File: src/rtl/factor_judge.sv
// Judge/HP stage: divides the running remainder by the selected prime with a
// 16-cycle restoring divider, runs the per-question timer and tracks hit points.
module factor_judge #(
  parameter int CLK_HZ     = 50_000_000,
  parameter int TIME_LIMIT = 10,
  parameter int HP_INIT    = 3
) (
  input  logic        CLK,
  input  logic        RST,
  input  logic [3:0]  STATE,
  input  logic [2:0]  SEL,
  input  logic        DEC,
  input  logic [15:0] Q_VAL,
  output logic [1:0]  JUDG_OUT,
  output logic [1:0]  WRONG_OUT,
  output logic [1:0]  HP_OUT,
  output logic [15:0] REMAIN,
  output logic        BUSY,
  output logic [3:0]  TIME_LEFT,
  output logic [1:0]  PLAYER_HP,
  output logic [1:0]  ENEMY_HP
);

  localparam logic [3:0] ST_READY    = 4'd2;
  localparam logic [3:0] ST_QUESTION = 4'd3;
  localparam logic [3:0] ST_INPUT    = 4'd4;
  localparam logic [3:0] ST_WRONG    = 4'd7;
  localparam logic [3:0] ST_GOOD     = 4'd8;
  localparam logic [3:0] ST_OUCH     = 4'd9;
  localparam logic [3:0] ST_WIN      = 4'd10;
  localparam logic [3:0] ST_LOSE     = 4'd11;

  localparam int             PW       = (CLK_HZ > 1) ? $clog2(CLK_HZ) : 1;
  localparam logic [PW-1:0]  PRE_LAST = PW'(CLK_HZ - 1);
  localparam logic [3:0]     T_INIT   = 4'(TIME_LIMIT);
  localparam logic [1:0]     HP_FULL  = 2'(HP_INIT);

  typedef enum logic [1:0] {DIV_IDLE, DIV_RUN, DIV_COMMIT} div_state_t;

  div_state_t    div_state, div_next;
  logic [3:0]    state_d;
  logic          dec_d;
  logic          load_one;
  logic [PW-1:0] prescaler;
  logic [4:0]    divisor;
  logic [4:0]    prime_sel;
  logic [4:0]    acc;
  logic [15:0]   dvd;
  logic [3:0]    div_cnt;
  logic [5:0]    trial;
  logic          trial_ge;

  logic load, in_play, start, commit_en, count_en, tick, solved_now, timeout_now;

  assign load      = (state_d == ST_QUESTION) && (STATE == ST_INPUT);
  assign in_play   = (STATE == ST_INPUT) || (STATE == ST_WRONG);
  assign start     = (div_state == DIV_IDLE) && DEC && !dec_d && (STATE == ST_INPUT)
                     && (JUDG_OUT == 2'b00) && (WRONG_OUT == 2'b00) && !load;
  assign commit_en = (div_state == DIV_COMMIT) && in_play && !load;
  assign count_en  = (STATE == ST_INPUT) && (JUDG_OUT == 2'b00) && !load;
  assign tick      = count_en && (prescaler == PRE_LAST);

  // A question of 1 is already solved; it is reported the cycle after load.
  assign solved_now  = (commit_en && (acc == 5'd0) && (dvd == 16'd1)) || load_one;
  assign timeout_now = tick && (TIME_LEFT <= 4'd1);

  assign trial    = {acc, dvd[15]};
  assign trial_ge = trial >= {1'b0, divisor};
  assign BUSY     = (div_state == DIV_RUN);

  always_comb begin
    prime_sel = 5'd2;
    case (SEL)
      3'd0: prime_sel = 5'd2;
      3'd1: prime_sel = 5'd3;
      3'd2: prime_sel = 5'd5;
      3'd3: prime_sel = 5'd7;
      3'd4: prime_sel = 5'd11;
      3'd5: prime_sel = 5'd13;
      3'd6: prime_sel = 5'd17;
      3'd7: prime_sel = 5'd19;
      default: prime_sel = 5'd2;
    endcase
  end

  always_ff @(posedge CLK or posedge RST) begin
    if (RST) div_state <= DIV_IDLE;
    else     div_state <= div_next;
  end

  // Leaving INPUT/WRONG or a fresh load drops any division without committing.
  always_comb begin
    div_next = div_state;
    case (div_state)
      DIV_IDLE:   if (start) div_next = DIV_RUN;
      DIV_RUN:    if (div_cnt == 4'd15) div_next = DIV_COMMIT;
      DIV_COMMIT: div_next = DIV_IDLE;
      default:    div_next = DIV_IDLE;
    endcase
    if (load || !in_play) div_next = DIV_IDLE;
  end

  // Restoring divider: quotient bits shift into dvd as the dividend shifts out.
  always_ff @(posedge CLK or posedge RST) begin
    if (RST) begin
      acc     <= 5'd0;
      dvd     <= 16'd0;
      div_cnt <= 4'd0;
      divisor <= 5'd2;
    end else if (start) begin
      acc     <= 5'd0;
      dvd     <= REMAIN;
      div_cnt <= 4'd0;
      divisor <= prime_sel;
    end else if (div_state == DIV_RUN) begin
      acc     <= trial_ge ? 5'(trial - {1'b0, divisor}) : trial[4:0];
      dvd     <= {dvd[14:0], trial_ge};
      div_cnt <= div_cnt + 4'd1;
    end
  end

  always_ff @(posedge CLK or posedge RST) begin
    if (RST) begin
      state_d   <= ST_READY;
      dec_d     <= 1'b0;
      load_one  <= 1'b0;
      REMAIN    <= 16'd0;
      WRONG_OUT <= 2'b00;
      JUDG_OUT  <= 2'b00;
    end else begin
      state_d  <= STATE;
      dec_d    <= DEC;
      load_one <= load && (Q_VAL == 16'd1);

      if (load)                              REMAIN <= Q_VAL;
      else if (commit_en && (acc == 5'd0))   REMAIN <= dvd;

      if (load || (STATE == ST_WRONG))       WRONG_OUT <= 2'b00;
      else if (commit_en && (acc != 5'd0))   WRONG_OUT <= 2'b11;

      if (load || (STATE == ST_READY))       JUDG_OUT <= 2'b00;
      else if (JUDG_OUT == 2'b00)            JUDG_OUT <= {timeout_now, solved_now};
    end
  end

  always_ff @(posedge CLK or posedge RST) begin
    if (RST) begin
      prescaler <= '0;
      TIME_LEFT <= T_INIT;
    end else if (load) begin
      prescaler <= '0;
      TIME_LEFT <= T_INIT;
    end else if (count_en) begin
      prescaler <= tick ? '0 : prescaler + 1'b1;
      if (tick && (TIME_LEFT != 4'd0)) TIME_LEFT <= TIME_LEFT - 4'd1;
    end
  end

  always_ff @(posedge CLK or posedge RST) begin
    if (RST) begin
      PLAYER_HP <= HP_FULL;
      ENEMY_HP  <= HP_FULL;
    end else if (((state_d == ST_WIN) || (state_d == ST_LOSE)) && (STATE == ST_READY)) begin
      PLAYER_HP <= HP_FULL;
      ENEMY_HP  <= HP_FULL;
    end else begin
      if ((STATE == ST_GOOD) && (state_d != ST_GOOD) && (ENEMY_HP != 2'd0))
        ENEMY_HP <= ENEMY_HP - 2'd1;
      if ((STATE == ST_OUCH) && (state_d != ST_OUCH) && (PLAYER_HP != 2'd0))
        PLAYER_HP <= PLAYER_HP - 2'd1;
    end
  end

  assign HP_OUT = (ENEMY_HP == 2'd0)  ? 2'b01 :
                  (PLAYER_HP == 2'd0) ? 2'b10 : 2'b00;

endmodule

File: config.mk
export PLATFORM = ihp-sg13g2
export DESIGN_NAME = factor_judge
export DESIGN_NICKNAME = d
export VERILOG_FILES = /design/src/rtl/factor_judge.sv
export SDC_FILE = /design/constraint.sdc
export NUM_CORES = 1
export LEC_CHECK = 0
export ABC_AREA = 0
export BUFFER_PORTS_ARGS = -buffer_cell sg13g2_buf_2
export CORE_ASPECT_RATIO = 1.75
export CORE_MARGIN = 30
export CORE_UTILIZATION = 40
export CTS_CLUSTER_DIAMETER = 40
export DETAILED_ROUTE_END_ITERATION = 8
export SYNTH_ARGS = -nofsm -noshare
export SYNTH_HDL_FRONTEND = slang
export SYNTH_SLANG_ARGS = --single-unit
export TNS_END_PERCENT = 5
File: constraint.sdc
create_clock -name CLK -period 2.4 [get_ports CLK]
set_input_delay 0.24 -clock CLK [delete_from_list [all_inputs] [get_ports CLK]]
set_output_delay 0.24 -clock CLK [all_outputs]
set_load 0.01 [all_outputs]
==> summary.md, run 1 <==
| Metric | Value |
|---|---|
| Status | `finished, violations left` |
| Violated checks | `max-fanout violations` |
| Most frequent cell after synthesis | `dfrbpq_1` |
| HP Start | `DEC` |
| WHS | `0.0486 ns` |
| Crit path from | `prescaler[2]` |
| Critical path class | `register to register` |
| Ranking of synthesized cells by area | `dfrbpq_1, mux2_1, nand2_1` |
| Flop pwr share | `56.3%` |
| Final Non-Filler Cells | `612` |
| Worst Max-Slew Pin Slew | `0.431 ns` |
| R2R Setup Slk | `0.73 ns` |
| Stages on worst setup path | `7` |
| Clock root cell | `buf_8` |
| Worst Path Arrival | `1.83 ns` |
| H-Tree Depth | `4` |
| Via count | `4071` |
| Cell taking the most area after synthesis | `dfrbpq_1` |
| Total GRT Usage | `5.58%` |
| CP endpoint kind | `register` |
| Largest net degree at the start of global routing | `17` |
| Req. time, crit path | `2.57 ns` |
| Tap cell count | `0` |
| Hold_buf cts | `0` |
| Final min period | `1.67 ns` |
| Pre-antenna DRT Iters | `5` |
| Switch Pwr | `0.799 mW` |
| Worst r2r dst | `prescaler[15]` |
| Filler instances | `1290` |
| Placed cell area | `9380 um2` |
| Deepest clock path buffer count | `2` |
| Top_reg_cell synth | `dfrbpq_1` |
| Post-Route Setup TNS | `0 ns` |
| Clock-pin slew on the worst setup and hold paths | `0.03 ns` |
| Postcts setup bufs | `0` |
| Routed WL per cell | `29.2 um` |
| Max-fanout violation count | `1` |
| Share of layout cells above drive strength 1 | `14.4%` |
| Yosys top cell area share | `50.1%` |
| DR iter-0 viols | `249` |
| CP Cell Sequence | `and4_1 > nand3_1 > nor2_2 > buf_1 > nand4_1 > or4_1 > nand3_1` |
| Core ar. | `22100 um2` |
| Cts repair resizes | `0` |
| Worst Setup EP | `prescaler[15]` |
| Worst setup SP type | `register` |
| Final Routed Wirelength | `17900 um` |
| R2R cell count | `7` |
| RSZ-0062 raised after global routing | `false` |
| Max-cap violation count | `0` |
| Placed Instances | `590` |
| Top delay family on crit path | `simple AND/OR/NAND/NOR gates` |
| Ys Warns | `1` |
| Vias per cell | `6.65` |
| Detailed Place HPWL | `14200 um` |
| Worst-path fanout max | `8` |
| Cell mode on critical path | `nand3_1` |
| Post-synthesis cell type count | `36` |
| Final nets | `635` |
| CP max-delay cell | `nand3_1` |
| Slew Limit Fails | `0` |
| PortBufs | `56` |
| Final period util | `69.4%` |
| First-pass GRT wire length | `27400 um` |
| Ant diodes | `0` |
| Gpl congestion | `0.510` |
| Max-slew headroom | `82.8%` |
| Top Ports | `57` |
| Synth top cells by count | `dfrbpq_1, nand2_1, a21oi_1` |
| Cell-internal power | `3.49 mW` |
| Skew final | `0.00857 ns` |
| Leakage power | `807 nW` |
| Clk network pwr share | `34.2%` |
| Final setup vio count | `0` |
| Mapped Area | `8890 um2` |
| Area of the die | `44400 um2` |
| Design area | `10200 um2` |
| VDD IR-drop max | `4800 uV` |
| Net Sw Frac | `18.6%` |
| Starting density of the core | `40.3%` |
| Vias in the first global route | `3889` |
| Number of failing hold endpoints at the final stage | `0` |
| Remaining DRCs | `0` |
| CP max stage delay | `0.38 ns` |
| Mapped Nets | `546` |
| Syn Area/Cell | `17.1 um2` |
| Num CTS Buffers | `17` |
| # clock sinks | `91` |
| ANT nets after route | `0` |
| Reg-to-reg startpoint | `prescaler[2]` |
| Register area share after synthesis | `50.1%` |
| Fmax | `600 MHz` |
| Final Util | `46.0%` |
| Clock latency on the worst-skew pair | `0.30 ns` |
| Die Y | `257 um` |
| Hold WC Path Type | `input port to register` |
| Post-Synthesis Cells | `520` |
| Buf+Inv Stages, Crit Path | `1` |
| CTS tree | `built` |
| PwrDens | `422 nW/um2` |
| Combinational Power Share | `9.4%` |
| Initial antenna violation count | `0` |
| Post-synthesis register bit count | `91` |
| Grt ovf | `0` |
| Die Wd | `173 um` |
| Row cnt | `52` |
| Area grow syn2layout | `14.3%` |
-- registers in the layout (all words and copies together) (netlist names) --
| name | count |
|---|---|
| dvd | 16 |
| PLAYER_HP | 2 |
| state_d | 4 |
| dec_d | 1 |
| TIME_LEFT | 4 |
| div_cnt | 4 |
| REMAIN | 16 |
| JUDG_OUT | 2 |
| div_state | 2 |
| prescaler | 26 |
| divisor | 5 |
| ENEMY_HP | 2 |
| WRONG_OUT | 1 |
| acc | 5 |
| load_one | 1 |
-- layout by cell type, fill, tap and decap left out, drive strengths merged, types with 9 or more instances in the layout --
cell type	instances
inv	27
nor4	19
xnor2	9
nor3	15
and2	26
dfrbpq	91
nand3	26
nand2b	13
o21ai	32
mux2	36
nand2	54
nand4	19
a21oi	38
xor2	17
buf	116
nor2	37
-- cell families (layout without fill, tap and decap cells) --
| group | after synthesis | after routing | share of synthesized area [%] |
|---|---|---|---|
| buffers and inverters | 51 | 143 | 5.08 |
| AO/OA/AOI/OAI | 81 | 81 | 8.67 |
| multiplexers | 36 | 36 | 7.35 |
| flip-flops | 91 | 91 | 50.1 |
| AND/OR/NAND/NOR | 235 | 235 | 24.5 |
| XOR/XNOR | 26 | 26 | 4.24 |
-- cell type report --
class | instances | area, um2 | area share, %
clock buffers | 17 | 749 | 7.38
inverters | 22 | 120 | 1.18
flip-flops and latches | 91 | 4460 | 43.9
multi-input cells | 378 | 3980 | 39.2
clock inverters | 5 | 27.2 | 0.268
repair buffers | 99 | 824 | 8.11
-- metal layers --
metal   wire, um  part of all wire, %  up-vias  GRT usage (%)
Metal1         -                    -     2066              -
Metal2     10000                   56     1866           15.5
Metal3      7050                   39      139           7.66
Metal4       815                  4.6        0              0
Metal5         0                    0        -              0
-- power by group through the flow --
stage                     registers (mW)  logic (mW)  clock network [mW]
final                               2.42       0.404                1.47
after global routing                2.44       0.450                1.55
after CTS                           2.42       0.412                1.49
after detailed placement            2.43       0.408                   0
after global placement              2.43       0.396                   0
after floorplan                     2.40       0.265                   0
-- worst min path at each step --
stage                              end  slack, ns  cells past startpoint
final                            dec_d       0.05                      1
after global routing             dec_d       0.02                      1
after detailed placement  div_state[0]       0.28                      1
after CTS                   state_d[2]       0.02                      1
after global placement    div_state[0]       0.27                      1
after floorplan           div_state[0]       0.26                      1
-- stage by stage --
stage,power [mW],worst slack (ns)
2_1_floorplan,2.67,0.381
3_5_place_dp,2.84,0.731
4_1_cts,4.32,0.698
6_report,4.29,0.734
3_3_place_gp,2.82,0.791
5_1_grt,4.43,0.585
Note: power is estimated with default switching activity, not from simulation.
==> run 2: changes to the inputs <==
clock period = 1.6 ns   (was 2.4 ns; I/O delays follow)
==> summary.md, run 2 (synthesis gave the netlist of run 1 again) <==
| Metric | Value |
|---|---|
| Core ar. | `22100 um2 (unchanged)` |
| Req. time, crit path | `1.77 ns (was 2.57 ns)` |
| Combinational Power Share | `9.5% (was 9.4%)` |
| Routed WL per cell | `28.2 um (was 29.2 um)` |
| Slew Limit Fails | `0 (unchanged)` |
| Max-fanout violation count | `1 (unchanged)` |
| Ant diodes | `0 (unchanged)` |
| Total GRT Usage | `5.70% (was 5.58%)` |
| Gpl congestion | `0.514 (was 0.510)` |
| Critical path class | `input port to register (was register to register)` |
| Status | `finished, violations left (unchanged)` |
| Post-route worst setup slack | `0.104 ns (was 0.734 ns)` |
| Hold WC Path Type | `input port to register (unchanged)` |
| CTS tree | `built (unchanged)` |
| Final nets | `663 (was 635)` |
| Worst Path Arrival | `1.67 ns (was 1.83 ns)` |
| Detailed Place HPWL | `14400 um (was 14200 um)` |
| H-Tree Depth | `4 (unchanged)` |
| Number of flip-flops in the largest register | `26 (unchanged)` |
| Commonest non-fill, non-tap cell in the layout | `dfrbpq_1 (unchanged)` |
| WHS | `0.0263 ns (was 0.0486 ns)` |
| Final Routed Wirelength | `18000 um (was 17900 um)` |
| Cts repair resizes | `0 (unchanged)` |
| Row cnt | `52 (unchanged)` |
| Leakage power | `787 nW (was 807 nW)` |
| RSZ-0062 raised after global routing | `false (unchanged)` |
| Area grow syn2layout | `18.0% (was 14.3%)` |
| Max-cap violation count | `0 (unchanged)` |
| Remaining DRCs | `0 (unchanged)` |
| Die Wd | `173 um (unchanged)` |
| Flop pwr share | `56.2% (was 56.3%)` |
| Vias per cell | `6.42 (was 6.65)` |
| Net Sw Frac | `18.7% (was 18.6%)` |
| Vias in the first global route | `4163 (was 3889)` |
| First-pass GRT wire length | `28400 um (was 27400 um)` |
| Fmax | `668 MHz` |
| Post-Route Setup TNS | `0 ns (unchanged)` |
| Max-slew headroom | `88.8% (was 82.8%)` |
| Top Ports | `57 (unchanged)` |
| Deepest clock path buffer count | `2 (unchanged)` |
| Final setup vio count | `0 (unchanged)` |
| Share of layout cells above drive strength 1 | `16.1% (was 14.4%)` |
| Most frequent cells in the layout | `dfrbpq_1, buf_2, nand2_1, buf_1, a21oi_1 (unchanged)` |
| # clock sinks | `91 (unchanged)` |
| Cell-internal power | `5.25 mW (was 3.49 mW)` |
| Post-place setup slack | `0.154 ns (was 0.731 ns)` |
| Switch Pwr | `1.21 mW (was 0.799 mW)` |
| Num CTS Buffers | `17 (unchanged)` |
| Top flop regs | `prescaler (26), REMAIN (16), dvd (16) (unchanged)` |
| Clock root cell | `buf_8 (unchanged)` |
| Worst setup SP type | `input port (was register)` |
| DR iter-0 viols | `189 (was 249)` |
| Grt ovf | `0 (unchanged)` |
| Clk network pwr share | `34.4% (was 34.2%)` |
| Initial antenna violation count | `0 (unchanged)` |
| Starting density of the core | `40.3% (unchanged)` |
| PwrDens | `615 nW/um2 (was 422 nW/um2)` |
| VDD IR-drop max | `8670 uV (was 4800 uV)` |
| Largest Register | `prescaler (unchanged)` |
| CP endpoint kind | `register (unchanged)` |
| Final min period | `1.50 ns` |
| ANT nets after route | `0 (unchanged)` |
| PortBufs | `56 (unchanged)` |
| Clock-pin slew on the worst setup and hold paths | `0.03 ns (about the same)` |
| Tap cell count | `0 (unchanged)` |
| Via count | `4107 (was 4071)` |
| Worst-path fanout max | `6 (was 8)` |
| Pre-antenna DRT Iters | `4 (was 5)` |
| Number of failing hold endpoints at the final stage | `0 (unchanged)` |
| Area of the die | `44400 um2 (unchanged)` |
| Largest net degree at the start of global routing | `17 (unchanged)` |
| Worst Max-Slew Pin Slew | `0.280 ns (was 0.431 ns)` |
| Skew final | `0.00636 ns (was 0.00857 ns)` |
| Die Y | `257 um (unchanged)` |
| Final period util | `93.5%` |
| Violated checks | `max-fanout violations (unchanged)` |
| Clock latency on the worst-skew pair | `0.30 ns (about the same)` |
==> run 2: cell types whose count changed in the layout (fill, tap and decap cells not counted) <==
cell and change:
dlygate4sd3_1 +4, buf_2 +8, inv_2 +1, buf_4 +2, buf_1 +10, buf_8 +4
inv_1 -1
==> run 2: worst paths after layout <==
path	cells past startpoint	from	end	slack, ns
setup reg to reg	8	prescaler[25]	prescaler[12]	0.17
min in group asynchronous	2	RST	prescaler[6]	0.14
setup / recovery	10	STATE[2]	prescaler[12]	0.10
max in group asynchronous	5	RST	divisor[0]	0.88
hold reg to reg	2	ENEMY_HP[1]	ENEMY_HP[1]	0.29
hold / removal	2	STATE[1]	state_d[1]	0.03
==> run 2: power by group through the flow <==
stage                     combinational, mW  clock [mW]  sequential [mW]
after floorplan                       0.397           0             3.60
after global placement                0.596           0             3.64
after detailed placement              0.611           0             3.65
after CTS                             0.622        2.24             3.63
after global routing                  0.693        2.33             3.66
final                                 0.613        2.22             3.63
==> run 2: area by class of cell <==
type | count | area [um2]
fillers | 1282 | 11600
flip-flops and latches | 91 | 4460
multi-input cells | 378 | 3980
repair buffers | 127 | 1160
clock buffers | 17 | 749
inverters | 22 | 122
clock inverters | 5 | 27.2
==> run 2: stage by stage <==
stage / cells / utilization (%) / total power [mW] / area (um2)
final: 640 / 47.5 / 6.46 / 10500
after global routing: 640 / 47.5 / 6.68 / 10500
after CTS: 639 / 47.4 / 6.49 / 10500
after detailed placement: 613 / 43.6 / 4.26 / 9630
after global placement: 611 / 43.6 / 4.24 / 9620
after floorplan: 520 / - / 4.00 / 8890
==> run 2: critical path: stages <==
cell and delay [ns]:
dlygate4sd3_1 0.34, buf_2 0.09, nor2b_2 0.17, nand2_2 0.10, or3_1 0.20, or4_1 0.26, buf_4 0.11, buf_2 0.09
a21oi_1 0.08, nor3_1 0.05
==> run 2: metal layers <==
metal	global-route usage, %	routed length [um]	part of all wire, %	up-vias
Metal1	-	-	-	2119
Metal2	15.8	10500	58	1904
Metal3	7.82	6990	39	84
Metal5	0	0	0	-
Metal4	0	544	3.0	0
==> run 2: what timing repair did <==
action	CTS	global route
endpoints found under the hold margin	4	0
setup buffers	0	1
hold buffers	4	0
endpoints found under the setup margin	0	8
